===== config.mk =====
export PLATFORM = asap7
export DESIGN_NAME = hart_0_retire_trace_capture
export DESIGN_NICKNAME = d
export VERILOG_FILES = /design/src/rtl/hart_0_retire_trace_capture.sv
export SDC_FILE = /design/constraint.sdc
export NUM_CORES = 1
export LEC_CHECK = 0
export BUFFER_PORTS_ARGS = -buffer_cell BUFx2_ASAP7_75t_R
export CAP_MARGIN = 10
export CORE_ASPECT_RATIO = 0.8
export CORE_MARGIN = 1
export CORE_UTILIZATION = 30
export CORNER = BC
export CTS_BUF_LIST = BUFx2_ASAP7_75t_R
export DETAILED_ROUTE_END_ITERATION = 6
export PLACE_DENSITY = 0.58
export RECOVER_POWER = 25
export SETUP_SLACK_MARGIN = 40.0
export SYNTH_ARGS = -nofsm -noshare
export SYNTH_HDL_FRONTEND = slang
export SYNTH_SLANG_ARGS = --single-unit
export TNS_END_PERCENT = 50

===== constraint.sdc =====
# times in ps, capacitances in fF
create_clock -name clock -period 1000 [get_ports clock]
set_input_delay 50 -clock clock [delete_from_list [all_inputs] [get_ports clock]]
set_output_delay 50 -clock clock [all_outputs]
set_load 1 [all_outputs]

===== src/rtl/hart_0_retire_trace_capture.sv =====
// hart 0 retire trace capture: arms on an optional PC trigger, buffers retirements, drains to a reader.
// Latency: a captured record shows on out_valid/out_data one cycle after it retires.
// Backpressure: out_ready stalls draining; a full FIFO drops new records and counts them in drop_count.
// Optional: define RETIRE_TRACE_CAPTURE_TIMESTAMP_EN to store a 32-bit cycle count in out_data[99:68].

// Generic single-clock FIFO with a registered head entry.
// Latency: a push into an empty FIFO is visible on head_vld/head_dat the next cycle.
// Backpressure: a push while full is ignored; a pop in the same cycle does not make room.
module hart_0_retire_trace_fifo #(
    parameter int WIDTH = 68,
    parameter int DEPTH = 8
) (
    input  logic                     clock,
    input  logic                     reset,
    input  logic                     push_vld,
    input  logic [WIDTH-1:0]         push_dat,
    input  logic                     pop_rdy,
    output logic                     head_vld,
    output logic [WIDTH-1:0]         head_dat,
    output logic [$clog2(DEPTH):0]   fill
);
    localparam int PTR_W = $clog2(DEPTH);
    localparam logic [PTR_W:0] FULL_LVL = (PTR_W+1)'(DEPTH);

    logic [WIDTH-1:0] mem [DEPTH];
    logic [PTR_W-1:0] wr_ptr;
    logic [PTR_W-1:0] rd_ptr;
    logic [PTR_W-1:0] rd_ptr_nxt;
    logic [PTR_W:0]   fill_nxt;
    logic             push_ok;
    logic             pop_ok;

    assign head_vld = (fill != '0);

    // Push/pop qualification and next pointer/fill values; space is judged on the fill at cycle start.
    always_comb begin
        push_ok    = push_vld && (fill != FULL_LVL);
        pop_ok     = pop_rdy && head_vld;
        rd_ptr_nxt = pop_ok ? rd_ptr + 1'b1 : rd_ptr;
        fill_nxt   = fill + (PTR_W+1)'(push_ok) - (PTR_W+1)'(pop_ok);
    end

    // Storage array; contents are don't-care until written, so it carries no reset.
    always_ff @(posedge clock) begin
        if (push_ok) begin
            mem[wr_ptr] <= push_dat;
        end
    end

    // Pointers and fill level, wrapping naturally because DEPTH is a power of two.
    always_ff @(posedge clock or negedge reset) begin
        if (!reset) begin
            wr_ptr <= '0;
            rd_ptr <= '0;
            fill   <= '0;
        end else begin
            if (push_ok) begin
                wr_ptr <= wr_ptr + 1'b1;
            end
            rd_ptr <= rd_ptr_nxt;
            fill   <= fill_nxt;
        end
    end

    // Head register: reloads the next head entry, bypassing the array when that entry is written now,
    // and holds its last value once the FIFO goes empty.
    always_ff @(posedge clock or negedge reset) begin
        if (!reset) begin
            head_dat <= '0;
        end else if (fill_nxt != '0) begin
            if (push_ok && (wr_ptr == rd_ptr_nxt)) begin
                head_dat <= push_dat;
            end else begin
                head_dat <= mem[rd_ptr_nxt];
            end
        end
    end
endmodule

module hart_0_retire_trace_capture #(
    parameter int DEPTH = 8,
    parameter int CNT_W = 16
) (
    input  logic                     clock,
    input  logic                     reset,
    input  logic                     cfg_enable,
    input  logic                     cfg_trig_en,
    input  logic [31:0]              cfg_trig_addr,
    input  logic [CNT_W-1:0]         cfg_stop_count,
    input  logic                     trace_valid,
    input  logic [31:0]              trace_iaddr,
    input  logic [31:0]              trace_insn,
    input  logic [1:0]               trace_priv,
    input  logic                     trace_exception,
    input  logic                     trace_interrupt,
    input  logic                     cease,
    output logic                     out_valid,
    input  logic                     out_ready,
`ifdef RETIRE_TRACE_CAPTURE_TIMESTAMP_EN
    output logic [99:0]              out_data,
`else
    output logic [67:0]              out_data,
`endif
    output logic [1:0]               state,
    output logic [$clog2(DEPTH):0]   fill_level,
    output logic [CNT_W-1:0]         capture_count,
    output logic [CNT_W-1:0]         drop_count
);
`ifdef RETIRE_TRACE_CAPTURE_TIMESTAMP_EN
    localparam int DATA_W = 100;
`else
    localparam int DATA_W = 68;
`endif
    localparam logic [$clog2(DEPTH):0] FULL_LVL = ($clog2(DEPTH)+1)'(DEPTH);

    typedef enum logic [1:0] {
        S_IDLE    = 2'd0,
        S_ARMED   = 2'd1,
        S_CAPTURE = 2'd2,
        S_STOPPED = 2'd3
    } state_t;

    state_t             state_q;
    state_t             state_d;
    logic               trig_hit;
    logic               cand;
    logic               leave_idle;
    logic               fifo_full;
    logic               accept;
    logic               drop_evt;
    logic               stop_hit;
    logic [CNT_W-1:0]   cap_inc;
    logic [DATA_W-1:0]  rec_dat;

    assign trig_hit  = trace_valid && (trace_iaddr == cfg_trig_addr);
    assign fifo_full = (fill_level == FULL_LVL);
    assign accept    = cand && !fifo_full;
    assign drop_evt  = cand && fifo_full;
    assign cap_inc   = capture_count + CNT_W'(1);
    assign stop_hit  = (cfg_stop_count != '0) && (cap_inc == cfg_stop_count);
    assign state     = state_q;

`ifdef RETIRE_TRACE_CAPTURE_TIMESTAMP_EN
    logic [31:0] cycle_cnt;

    // Free-running cycle counter stamped onto every accepted record.
    always_ff @(posedge clock or negedge reset) begin
        if (!reset) begin
            cycle_cnt <= '0;
        end else begin
            cycle_cnt <= cycle_cnt + 32'd1;
        end
    end

    assign rec_dat = {cycle_cnt, trace_priv, trace_interrupt, trace_exception, trace_insn, trace_iaddr};
`else
    assign rec_dat = {trace_priv, trace_interrupt, trace_exception, trace_insn, trace_iaddr};
`endif

    // FSM state register.
    always_ff @(posedge clock or negedge reset) begin
        if (!reset) begin
            state_q <= S_IDLE;
        end else begin
            state_q <= state_d;
        end
    end

    // FSM next state; dropping cfg_enable wins over every other transition.
    always_comb begin
        state_d = state_q;
        if (!cfg_enable) begin
            state_d = S_IDLE;
        end else begin
            case (state_q)
                S_IDLE:    state_d = cfg_trig_en ? S_ARMED : S_CAPTURE;
                S_ARMED:   if (trig_hit) state_d = S_CAPTURE;
                S_CAPTURE: if (cease || (accept && stop_hit)) state_d = S_STOPPED;
                S_STOPPED: state_d = S_STOPPED;
                default:   state_d = S_IDLE;
            endcase
        end
    end

    // FSM outputs: which retirements are capture candidates, and when the counters restart.
    always_comb begin
        cand       = 1'b0;
        leave_idle = 1'b0;
        if (cfg_enable) begin
            case (state_q)
                S_IDLE:    leave_idle = 1'b1;
                S_ARMED:   cand = trig_hit;
                S_CAPTURE: cand = trace_valid;
                default:   cand = 1'b0;
            endcase
        end
    end

    // Capture and drop counters; both restart on leaving IDLE, drops saturate.
    always_ff @(posedge clock or negedge reset) begin
        if (!reset) begin
            capture_count <= '0;
            drop_count    <= '0;
        end else if (leave_idle) begin
            capture_count <= '0;
            drop_count    <= '0;
        end else begin
            if (accept) begin
                capture_count <= cap_inc;
            end
            if (drop_evt && (drop_count != '1)) begin
                drop_count <= drop_count + CNT_W'(1);
            end
        end
    end

    hart_0_retire_trace_fifo #(
        .WIDTH (DATA_W),
        .DEPTH (DEPTH)
    ) u_fifo (
        .clock    (clock),
        .reset    (reset),
        .push_vld (accept),
        .push_dat (rec_dat),
        .pop_rdy  (out_ready),
        .head_vld (out_valid),
        .head_dat (out_data),
        .fill     (fill_level)
    );
endmodule


==> key figures, run 1 <==
Run status
  – Result of the run: finished with violations
  – Violated checks: capacitance limit, slew limit

Min path
  – Start point of the worst hold path: trace_insn[30]
  – Type of the tightest min-delay check: primary input to register

Power and ir drop
  – Proportion of total power due to net switching: 34.0%
  – Part of the power in registers: 40.6%
  – Power per unit of standard cell area: 9920 nW/um^2
  – Clock power share: 12.5%
  – Static power due to leakage: 303 nW
  – Power dissipated by switching net loads: 1.73 mW
  – Maximum ir drop on the vdd rail: 3.27 mV
  – Proportion of power drawn by combinational gates: 46.9%
  – Internal power contribution: 3.35 mW

Synthesis
  – Leading area contributor after synthesis: DFFHQNx1
  – Number of flip-flops and latches in the synthesized netlist: 656
  – Sequential area share after synthesis: 42.9%
  – Yosys warning total: 1
  – Gate Count Post-Synth: 3605
  – Number of different library cells in the post-synthesis netlist: 45
  – Synth top area share: 33.8%
  – FFs w/ async S/R, synth: 17.1%
  – Leading register cell type out of synthesis: DFFHQNx1
  – Cell Area, Synth: 469 sq um
  – Area contributors post-synth: DFFHQNx1, AO21x1, DFFASRHQNx1, NOR2x1, AND3x1
  – Syn Area/Cell: 0.130 sq um

STA
  – Period utilization: 73.8%
  – Total count of hold-check failures in the final report: 0
  – Worst slew margin: -44.8%
  – Worst Hold Slack: 15.0 ps
  – Final total negative setup slack: 0 ps
  – Shortest period the worst path allows: 738 ps
  – Maximum clock frequency: 1350 MHz
  – Final setup fails: 0
  – Setup skew after layout: 10.9 ps
  – Max-slew violation count: 105
  – Slew at the pin with the worst max-slew slack: 463 ps
  – RSZ-0062 raised after global routing: false

Route
  – Wire length after detailed routing: 12600 um
  – Wire length per cell: 2.85 um
  – Initial DRC Count: 668
  – Remaining antenna violation count: 0
  – Total number of vias: 34779
  – Wire length on M3: 5920 um
  – M4 wire length: 1060 um
  – M2 wire length: 5240 um
  – Detailed-routing iteration count for the pre-antenna-repair pass: 4
  – Vias/cell: 7.83
  – Drc violations: 0

Layout
  – Post-layout nets: 4151
  – Fraction of final layout cells with drive strength greater than 1: 34.2%
  – Final Cell Area: 512 sq um
  – Final-layout fill cell count: 7326
  – Area of the multi-input gates: 231 sq um
  – Ant. Diodes: 0
  – Commonest non-fill, non-tap cells in the layout: BUFx2, AO21x1, DFFHQNx1
  – Footprint of the flip-flops and latches: 201 sq um
  – Most frequent standard cell in the layout excluding fill and tap cells: BUFx2
  – Area growth from synthesis to layout: 9.21%

Floorplan
  – Core region area: 1550 sq um
  – Die Outline Area: 1730 sq um
  – Initial cell density of the core: 30.3%
  – Die X-Extent: 46.2 um
  – Cell Rows: 130
  – IO Count: 230
  – Vertical extent of the die: 37.4 um

CTS
  – CTS tree: built
  – CTS H-Tree Depth: 3
  – Clk sinks: 656
  – Clock transition at path regs: 20 ps
  – Clock root buffer: BUFx2
  – CTS buffer count: 115
  – CTS Buffer Depth: 3
  – Insertion delay to the later sink of the worst-skew pair: 95 ps

Worst setup path
  – Worst setup path category: register to register
  – CP Launch Point: u_fifo.fill[1]
  – Endpoint class of the critical path: register
  – Required @ worst endpoint: 1075 ps
  – Critical path fanouts, max: 77
  – WP data arrival: 813 ps
  – Source of the worst register-to-register timing path: u_fifo.fill[1]
  – Crit path launch type: register

Global route
  – Aggregate global-route resource usage: 8.49%
  – Global-route wire length before repair: 18400 um
  – Remaining global-route overflow: 0
  – Pin count of the biggest net entering global routing: 151
  – Via count of the first global-routing pass: 30501

Placed design
  – Placer congestion estimate: 0.553
  – Port buffer count: 229
  – Placed instance area: 475 sq um
  – HPWL Detailed: 7010 um

Job
  – Number of max-cap violations: 1
-- metal layers --
| layer | vias to the layer above | track usage [%] | share of wire, % |
|---|---|---|---|
| M4 | 359 | 1.91 | 8.4 |
| M2 | 19484 | 20.6 | 41 |
| M3 | 1951 | 16.9 | 47 |
| M1 | 12985 | - | - |
| M6 | 0 | 0 | 0 |
| M7 | - | 0 | 0 |
| M5 | 0 | 1.88 | 3.3 |
-- cells in the mapped netlist (all sizes together), types with 7 or more instances --
cell       count
AND2         219
AND3         363
AND4          21
AO21         558
AOI21          8
BUF          366
DFFASRHQN    112
DFFHQN       544
INV          191
NAND2        150
NOR2         416
OA21         147
OA211         73
OA33          67
OAI21         70
OR2            9
OR3           80
OR4           87
OR5            7
XNOR2         76
XOR2          21
-- metrics by stage --
step,setup WS [ps],total power [mW],util (%),std cells
global route,230,5.25,33.0,4441
finish,262,5.08,33.0,4441
CTS,443,5.07,32.9,4414
detailed placement,437,4.40,30.6,3933
floorplan,645,4.09,-,3716
global placement,443,4.39,30.6,3933
-- power groups by stage --
stage	registers, mW	logic [mW]	clock network (mW)
final	2.06	2.38	0.634
after global routing	2.09	2.48	0.681
after CTS	2.06	2.36	0.643
after detailed placement	2.10	2.29	0
after global placement	2.11	2.29	0
after floorplan	2.07	2.02	0
-- flip-flops by register name, indices dropped and copies added, names as in the netlist --
name             flops
u_fifo.rd_ptr        3
state                2
drop_count          16
u_fifo.fill          4
u_fifo.wr_ptr        3
u_fifo.head_dat     68
capture_count       16
u_fifo.mem         544
-- logic make-up after synthesis --
logic type,Yosys count,share of synthesized area [%]
xor+xnor,97,3.32
simple gates,1361,25.9
flops,656,42.9
fa+ha+maj,1,0.0435
other cells,1,0.00932
buf+inv,557,8.04
compound gates,932,19.8
-- what timing repair did --
action                     CTS  global route
hold buffers               276            26
setup endpoints to repair    0             0
hold endpoints to repair   650           145
setup buffers                0             0
gates resized for setup      0             0
-- cell type report --
| class | instances | share of cell area [%] |
|---|---|---|
| Multi-Input combinational cell | 2391 | 45.1 |
| Inverter | 191 | 1.64 |
| Clock buffer | 187 | 2.66 |
| Timing Repair Buffer | 560 | 8.19 |
| Tap cell | 326 | 1.86 |
| Tie cell | 112 | 0.956 |
| Sequential cell | 656 | 39.3 |
| Clock inverter | 18 | 0.381 |
-- worst paths after layout --
check	end	slack [ps]	cells after the start
min	u_fifo.mem[7][62]	15	5
min reg2reg	u_fifo.mem[7][0]	45	2
max reg2reg	u_fifo.head_dat[6]	262	9
min in group asynchronous	drop_count[6]	28	5
max in group asynchronous	u_fifo.head_dat[53]	853	6
max	u_fifo.head_dat[6]	262	9
-- critical path, cell delays in order (launching register included) --
cell and delay (ps):
DFFASRHQNx1 59, AND4x1 28, OR3x1 167, NAND2x2 164
INVx1 24, XNOR2x2 27, AND3x2 48, NAND2x2 86
AO21x1 45, OAI21x1 10
Power figures use the tool's default switching activity.
==> run 2: changes to the inputs <==
PLACE_DENSITY = 0.6   (was 0.58)
clock period = 610 ps   (was 1000 ps; I/O delays follow)
==> run 2 against run 1 <==
  * The run ends with slew limit unresolved
  * Final cell count up 3.6%
  * Combinational power up 66%
  * Sequential share of layout area down 0.95 points
  * Sequential cell count unchanged
==> key figures, run 2 (synthesis results as in run 1) <==
Route
  – Wire length on M3: 5680 um
  – Vias/cell: 7.58
  – Remaining antenna violation count: 0
  – Wire length per cell: 2.69 um
  – Wire length after detailed routing: 12400 um
  – M4 wire length: 1140 um
  – Detailed-routing iteration count for the pre-antenna-repair pass: 4
  – Initial DRC Count: 879
  – M2 wire length: 5140 um
  – Drc violations: 0
  – Total number of vias: 34879
  – Top routing layer used: M5

Worst setup path
  – CP top delay family: buffers and inverters
  – Crit-path slowest cell: BUFx3
  – Endpoint class of the critical path: register
  – Cell breakdown of the critical path: AND4x1 -> OR3x4 -> BUFx6f -> BUFx3 -> AND3x1 -> OA33x2 -> OA211x2 -> AO21x1 -> OAI21x1
  – Critical path's largest stage delay: 73 ps
  – Required @ worst endpoint: 682 ps
  – Critical path fanouts, max: 125
  – Crit path launch type: register
  – Worst setup path category: register to register
  – Total buffers and inverters traversed by the critical path: 2
  – WP data arrival: 553 ps

STA
  – RSZ-0062 raised after global routing: false
  – Minimum setup slack in the final design: 129 ps
  – Final setup fails: 0
  – Maximum clock frequency: 2080 MHz
  – Final total negative setup slack: 0 ps
  – Max-slew violation count: 42
  – Shortest period the worst path allows: 481 ps
  – Period utilization: 78.8%
  – Slew at the pin with the worst max-slew slack: 387 ps
  – Setup skew after layout: 13.3 ps
  – Total count of hold-check failures in the final report: 0
  – Worst slew margin: -20.9%

Floorplan
  – Die X-Extent: 46.2 um
  – Cell Rows: 130
  – Core region area: 1550 sq um
  – Die Outline Area: 1730 sq um
  – Vertical extent of the die: 37.4 um
  – Initial cell density of the core: 30.3%
  – IO Count: 230

Global route
  – Via count of the first global-routing pass: 30929
  – Remaining global-route overflow: 0
  – Aggregate global-route resource usage: 8.34%
  – Global-route wire length before repair: 18300 um
  – Pin count of the biggest net entering global routing: 126

CTS
  – Clock root buffer: BUFx2
  – CTS Buffer Depth: 3
  – CTS tree: built
  – Clk sinks: 656
  – Insertion delay to the later sink of the worst-skew pair: 97 ps
  – PostCTS Resize Cnt: 0
  – CTS H-Tree Depth: 3
  – CTS buffer count: 117
  – Clock transition at path regs: 20 ps

Layout
  – Top Registers: u_fifo.mem x544, u_fifo.head_dat x68
  – Most frequent standard cell in the layout excluding fill and tap cells: BUFx2
  – Fraction of final layout cells with drive strength greater than 1: 36.6%
  – Commonest non-fill, non-tap cells in the layout: BUFx2, AO21x1, DFFHQNx1
  – Biggest register: u_fifo.mem
  – Area growth from synthesis to layout: 11.9%
  – Footprint of the flip-flops and latches: 201 sq um
  – Final-layout fill cell count: 7309
  – Ant. Diodes: 0
  – Post-layout nets: 4305
  – Final Non-Filler Cells: 4601
  – Number of flip-flops under the largest register name: 544
  – Area of the multi-input gates: 231 sq um

Run status
  – Violated checks: slew limit
  – Result of the run: finished with violations

Power and ir drop
  – Power per unit of standard cell area: 16000 nW/um^2
  – Maximum ir drop on the vdd rail: 6.89 mV
  – Static power due to leakage: 314 nW

Placed design
  – Cell Count Post-Placement: 3960
  – Port buffer count: 229
  – Setup slack at placement: 162 ps
  – HPWL Detailed: 7180 um
  – Placer congestion estimate: 0.550

Min path
  – Type of the tightest min-delay check: primary input to async pin

Job
  – Number of max-cap violations: 0
[run 2: cell count changes in the layout (fill, tap and decap cells not counted), sizes merged]
cell     previous run  this run
BUF               747       903
INV               206       211
CKINVDC             3         2
[run 2: where the power goes]
part           internal, mW  switching (mW)
registers              2.89           0.500
logic                  2.23            1.71
clock network         0.424           0.628
total                  5.54            2.84
[run 2: stage by stage]
step	utilization (%)	power, mW	cell area (sq um)	hold slack [ps]
finish	33.9	8.38	525	14.6
global placement	30.8	7.22	478	39.1
CTS	33.8	8.38	523	0.0942
global route	33.9	8.66	525	0.0547
detailed placement	30.8	7.23	478	39.6
floorplan	-	6.70	474	13.6
[run 2: final timing paths]
check / start / end / slack, ps / cells after the start
setup / recovery: u_fifo.fill[1] / u_fifo.head_dat[31] / 129 / 9
hold / removal: reset / drop_count[10] / 15 / 7
setup reg to reg: u_fifo.fill[1] / u_fifo.head_dat[31] / 129 / 9
hold reg to reg: u_fifo.mem[7][10] / u_fifo.mem[7][10] / 44 / 2
max in group asynchronous: reset / u_fifo.head_dat[48] / 397 / 8
min in group clock: trace_iaddr[20] / u_fifo.mem[1][20] / 15 / 6
[run 2: what timing repair did]
action,CTS,global route
setup buffers,0,0
hold buffers,405,23
endpoints found under the hold margin,687,93
[run 2: tightest hold or removal path: cells and delay by family]
kind	cells	cell delay [ps]
buffers and inverters	7	101
[run 2: area by class of cell]
class                   count  share of cell area, %
well taps                 326                   1.81
clock inverters            22                  0.369
clock buffers             191                   2.65
tie cells                 112                  0.933
inverters                 191                   1.60
multi-input cells        2391                   44.0
repair buffers            712                   10.3
flip-flops and latches    656                   38.3
[run 2: metal layers]
layer | GRT usage, % | up-vias
M1 | - | 13299
M2 | 20.2 | 19295
M3 | 16.2 | 1938
M4 | 2.47 | 347
M5 | 1.90 | 0
M6 | 0 | 0
M7 | 0 | -
==> run 3: changes to the inputs <==
clock period = 400 ps   (was 610 ps; I/O delays follow)
==> run 3 against run 2 <==
  * Non-clock buffer count rose by 161
  * Highest routed layer unchanged
  * Combinational power rose by 54%
  * Clock power rose by 45%
  * Count of clock-buffer cells in the layout fell by 20
  * The flow now finishes without violations
==> key figures, run 3 (synthesis results as in run 1) <==
Route
  – Drc violations: 0
  – Wire length after detailed routing: 12300 um
  – Vias/cell: 7.52
  – M2 wire length: 5250 um
  – Wire length per cell: 2.61 um
  – Wire length on M3: 5680 um
  – Remaining antenna violation count: 0
  – Top routing layer used: M5
  – Initial DRC Count: 849
  – Detailed-routing iteration count for the pre-antenna-repair pass: 4
  – Total number of vias: 35603
  – M4 wire length: 1070 um

Worst setup path
  – Crit path launch type: register
  – Required @ worst endpoint: 478 ps
  – Critical path's largest stage delay: 49 ps
  – WP data arrival: 446 ps
  – Endpoint class of the critical path: register
  – Cell breakdown of the critical path: BUFx3 -> AND4x1 -> OR3x4 -> NAND2x1 -> INVx1 -> XNOR2x2 -> AND3x2 -> NAND2x2 -> BUFx6f -> AO21x1 -> OAI21x1
  – Critical path fanouts, max: 27
  – Worst setup path category: register to register
  – Crit-path slowest cell: DFFASRHQNx1

Placed design
  – HPWL Detailed: 7570 um
  – Placer congestion estimate: 0.547
  – Port buffer count: 229
  – Cell Count Post-Placement: 4024

Power and ir drop
  – Proportion of total power due to net switching: 34.1%
  – Internal power contribution: 8.41 mW
  – Maximum ir drop on the vdd rail: 6.66 mV
  – Clock power share: 11.9%
  – Power dissipated by switching net loads: 4.35 mW
  – Proportion of power drawn by combinational gates: 47.6%
  – Power per unit of standard cell area: 23700 nW/um^2
  – Static power due to leakage: 327 nW
  – Tot Pwr: 12.8 mW
  – Part of the power in registers: 40.4%

Layout
  – Most frequent standard cell in the layout excluding fill and tap cells: BUFx2
  – Number of flip-flops under the largest register name: 544
  – Final-layout fill cell count: 7400
  – Biggest register: u_fifo.mem
  – Post-layout nets: 4461
  – Final Non-Filler Cells: 4737
  – Top Registers: u_fifo.mem x544, u_fifo.head_dat x68
  – Fraction of final layout cells with drive strength greater than 1: 38.5%
  – Ant. Diodes: 0
  – Area growth from synthesis to layout: 14.7%
  – Commonest non-fill, non-tap cells in the layout: BUFx2, AO21x1, DFFHQNx1

STA
  – Worst slew margin: 28.7%
  – Slew at the pin with the worst max-slew slack: 228 ps
  – Max-slew violation count: 0
  – RSZ-0062 raised after global routing: true
  – Shortest period the worst path allows: 369 ps
  – Maximum clock frequency: 2710 MHz
  – Setup skew after layout: 12.1 ps
  – Final setup fails: 0
  – Total count of hold-check failures in the final report: 0
  – Period utilization: 92.2%
  – Final total negative setup slack: 0 ps

Floorplan
  – IO Count: 230
  – Cell Rows: 130
  – Core region area: 1550 sq um
  – Initial cell density of the core: 30.3%
  – Vertical extent of the die: 37.4 um
  – Die X-Extent: 46.2 um
  – Die Outline Area: 1730 sq um

Min path
  – Type of the tightest min-delay check: primary input to register

Global route
  – Pin count of the biggest net entering global routing: 112
  – Aggregate global-route resource usage: 8.35%
  – Global-route wire length before repair: 18400 um
  – Via count of the first global-routing pass: 31748
  – Remaining global-route overflow: 0

Job
  – Number of max-cap violations: 0

CTS
  – Clock root buffer: BUFx2
  – CTS H-Tree Depth: 3
  – Clock transition at path regs: 19 ps
  – Clk sinks: 656
  – Insertion delay to the later sink of the worst-skew pair: 98 ps
  – CTS tree: built
  – CTS buffer count: 112
  – CTS Buffer Depth: 3

Run status
  – Result of the run: finished, final reports clean
==> run 3: cell count changes in the layout (fill, tap and decap cells not counted), sizes merged <==
cell and delta:
BUF +141, CKINVDC -1, INV -4
==> run 3: final timing paths <==
kind                       cells past startpoint  slack, ps                   to        startpoint
max in group asynchronous                      9        285  u_fifo.head_dat[62]             reset
setup / recovery                              11         31   u_fifo.head_dat[9]    u_fifo.fill[3]
setup reg to reg                              11         31   u_fifo.head_dat[9]    u_fifo.fill[3]
hold reg to reg                                2         44     u_fifo.mem[7][4]  u_fifo.mem[7][4]
min in group asynchronous                      9         21        drop_count[9]             reset
hold / removal                                 7         13     u_fifo.mem[5][0]    trace_iaddr[0]
==> run 3: what timing repair did <==
item,in CTS,in global routing
pin swaps,1,2
hold buffers,497,15
gates resized for setup,1,4
endpoints found under the hold margin,750,42
setup buffers,6,7
setup endpoints to repair,66,50
==> run 3: per-stage QoR <==
stage | setup WS, ps | area, sq um | hold WS [ps] | utilization [%]
after floorplan | 63.3 | 474 | 3.10 | -
after global placement | 15.1 | 486 | 24.2 | 31.3
after detailed placement | 19.7 | 486 | 24.2 | 31.3
after CTS | 43.4 | 536 | 0.245 | 34.6
after global routing | 25.6 | 538 | 0.0505 | 34.7
final | 31.3 | 538 | 13.0 | 34.7
==> run 3: area by class of cell <==
cell class | count | area [sq um] | share of cell area, %
inverter | 191 | 8.40 | 1.56
clock buffer | 171 | 12.5 | 2.32
tap | 326 | 9.51 | 1.77
multi-input combinational | 2391 | 231 | 42.9
timing repair buffer | 873 | 69.4 | 12.9
clock inverter | 17 | 1.47 | 0.274
sequential | 656 | 201 | 37.4
tie | 112 | 4.90 | 0.910
==> run 3: metal layers <==
metal  GRT usage, %  vias up
M1                -    13591
M2             20.9    19750
M3             16.1     1922
M4             2.07      340
M5             1.67        0
M6                0        0
M7                0        -
==> run 3: worst max-delay path, delay by kind of cell, from the launching register on <==
kind / cells / cell delay [ps]
compound gates: 2 / 37
xor+xnor: 1 / 25
buf+inv: 3 / 68
flops: 1 / 49
simple gates: 5 / 149
==> run 3: power by group through the flow <==
stage	Sequential (mW)	Clock, mW	Combinational [mW]
global route	5.22	1.64	6.34
finish	5.16	1.52	6.08
global placement	5.27	0	5.79
detailed placement	5.27	0	5.80
floorplan	5.17	0	5.04
CTS	5.16	1.54	6.06
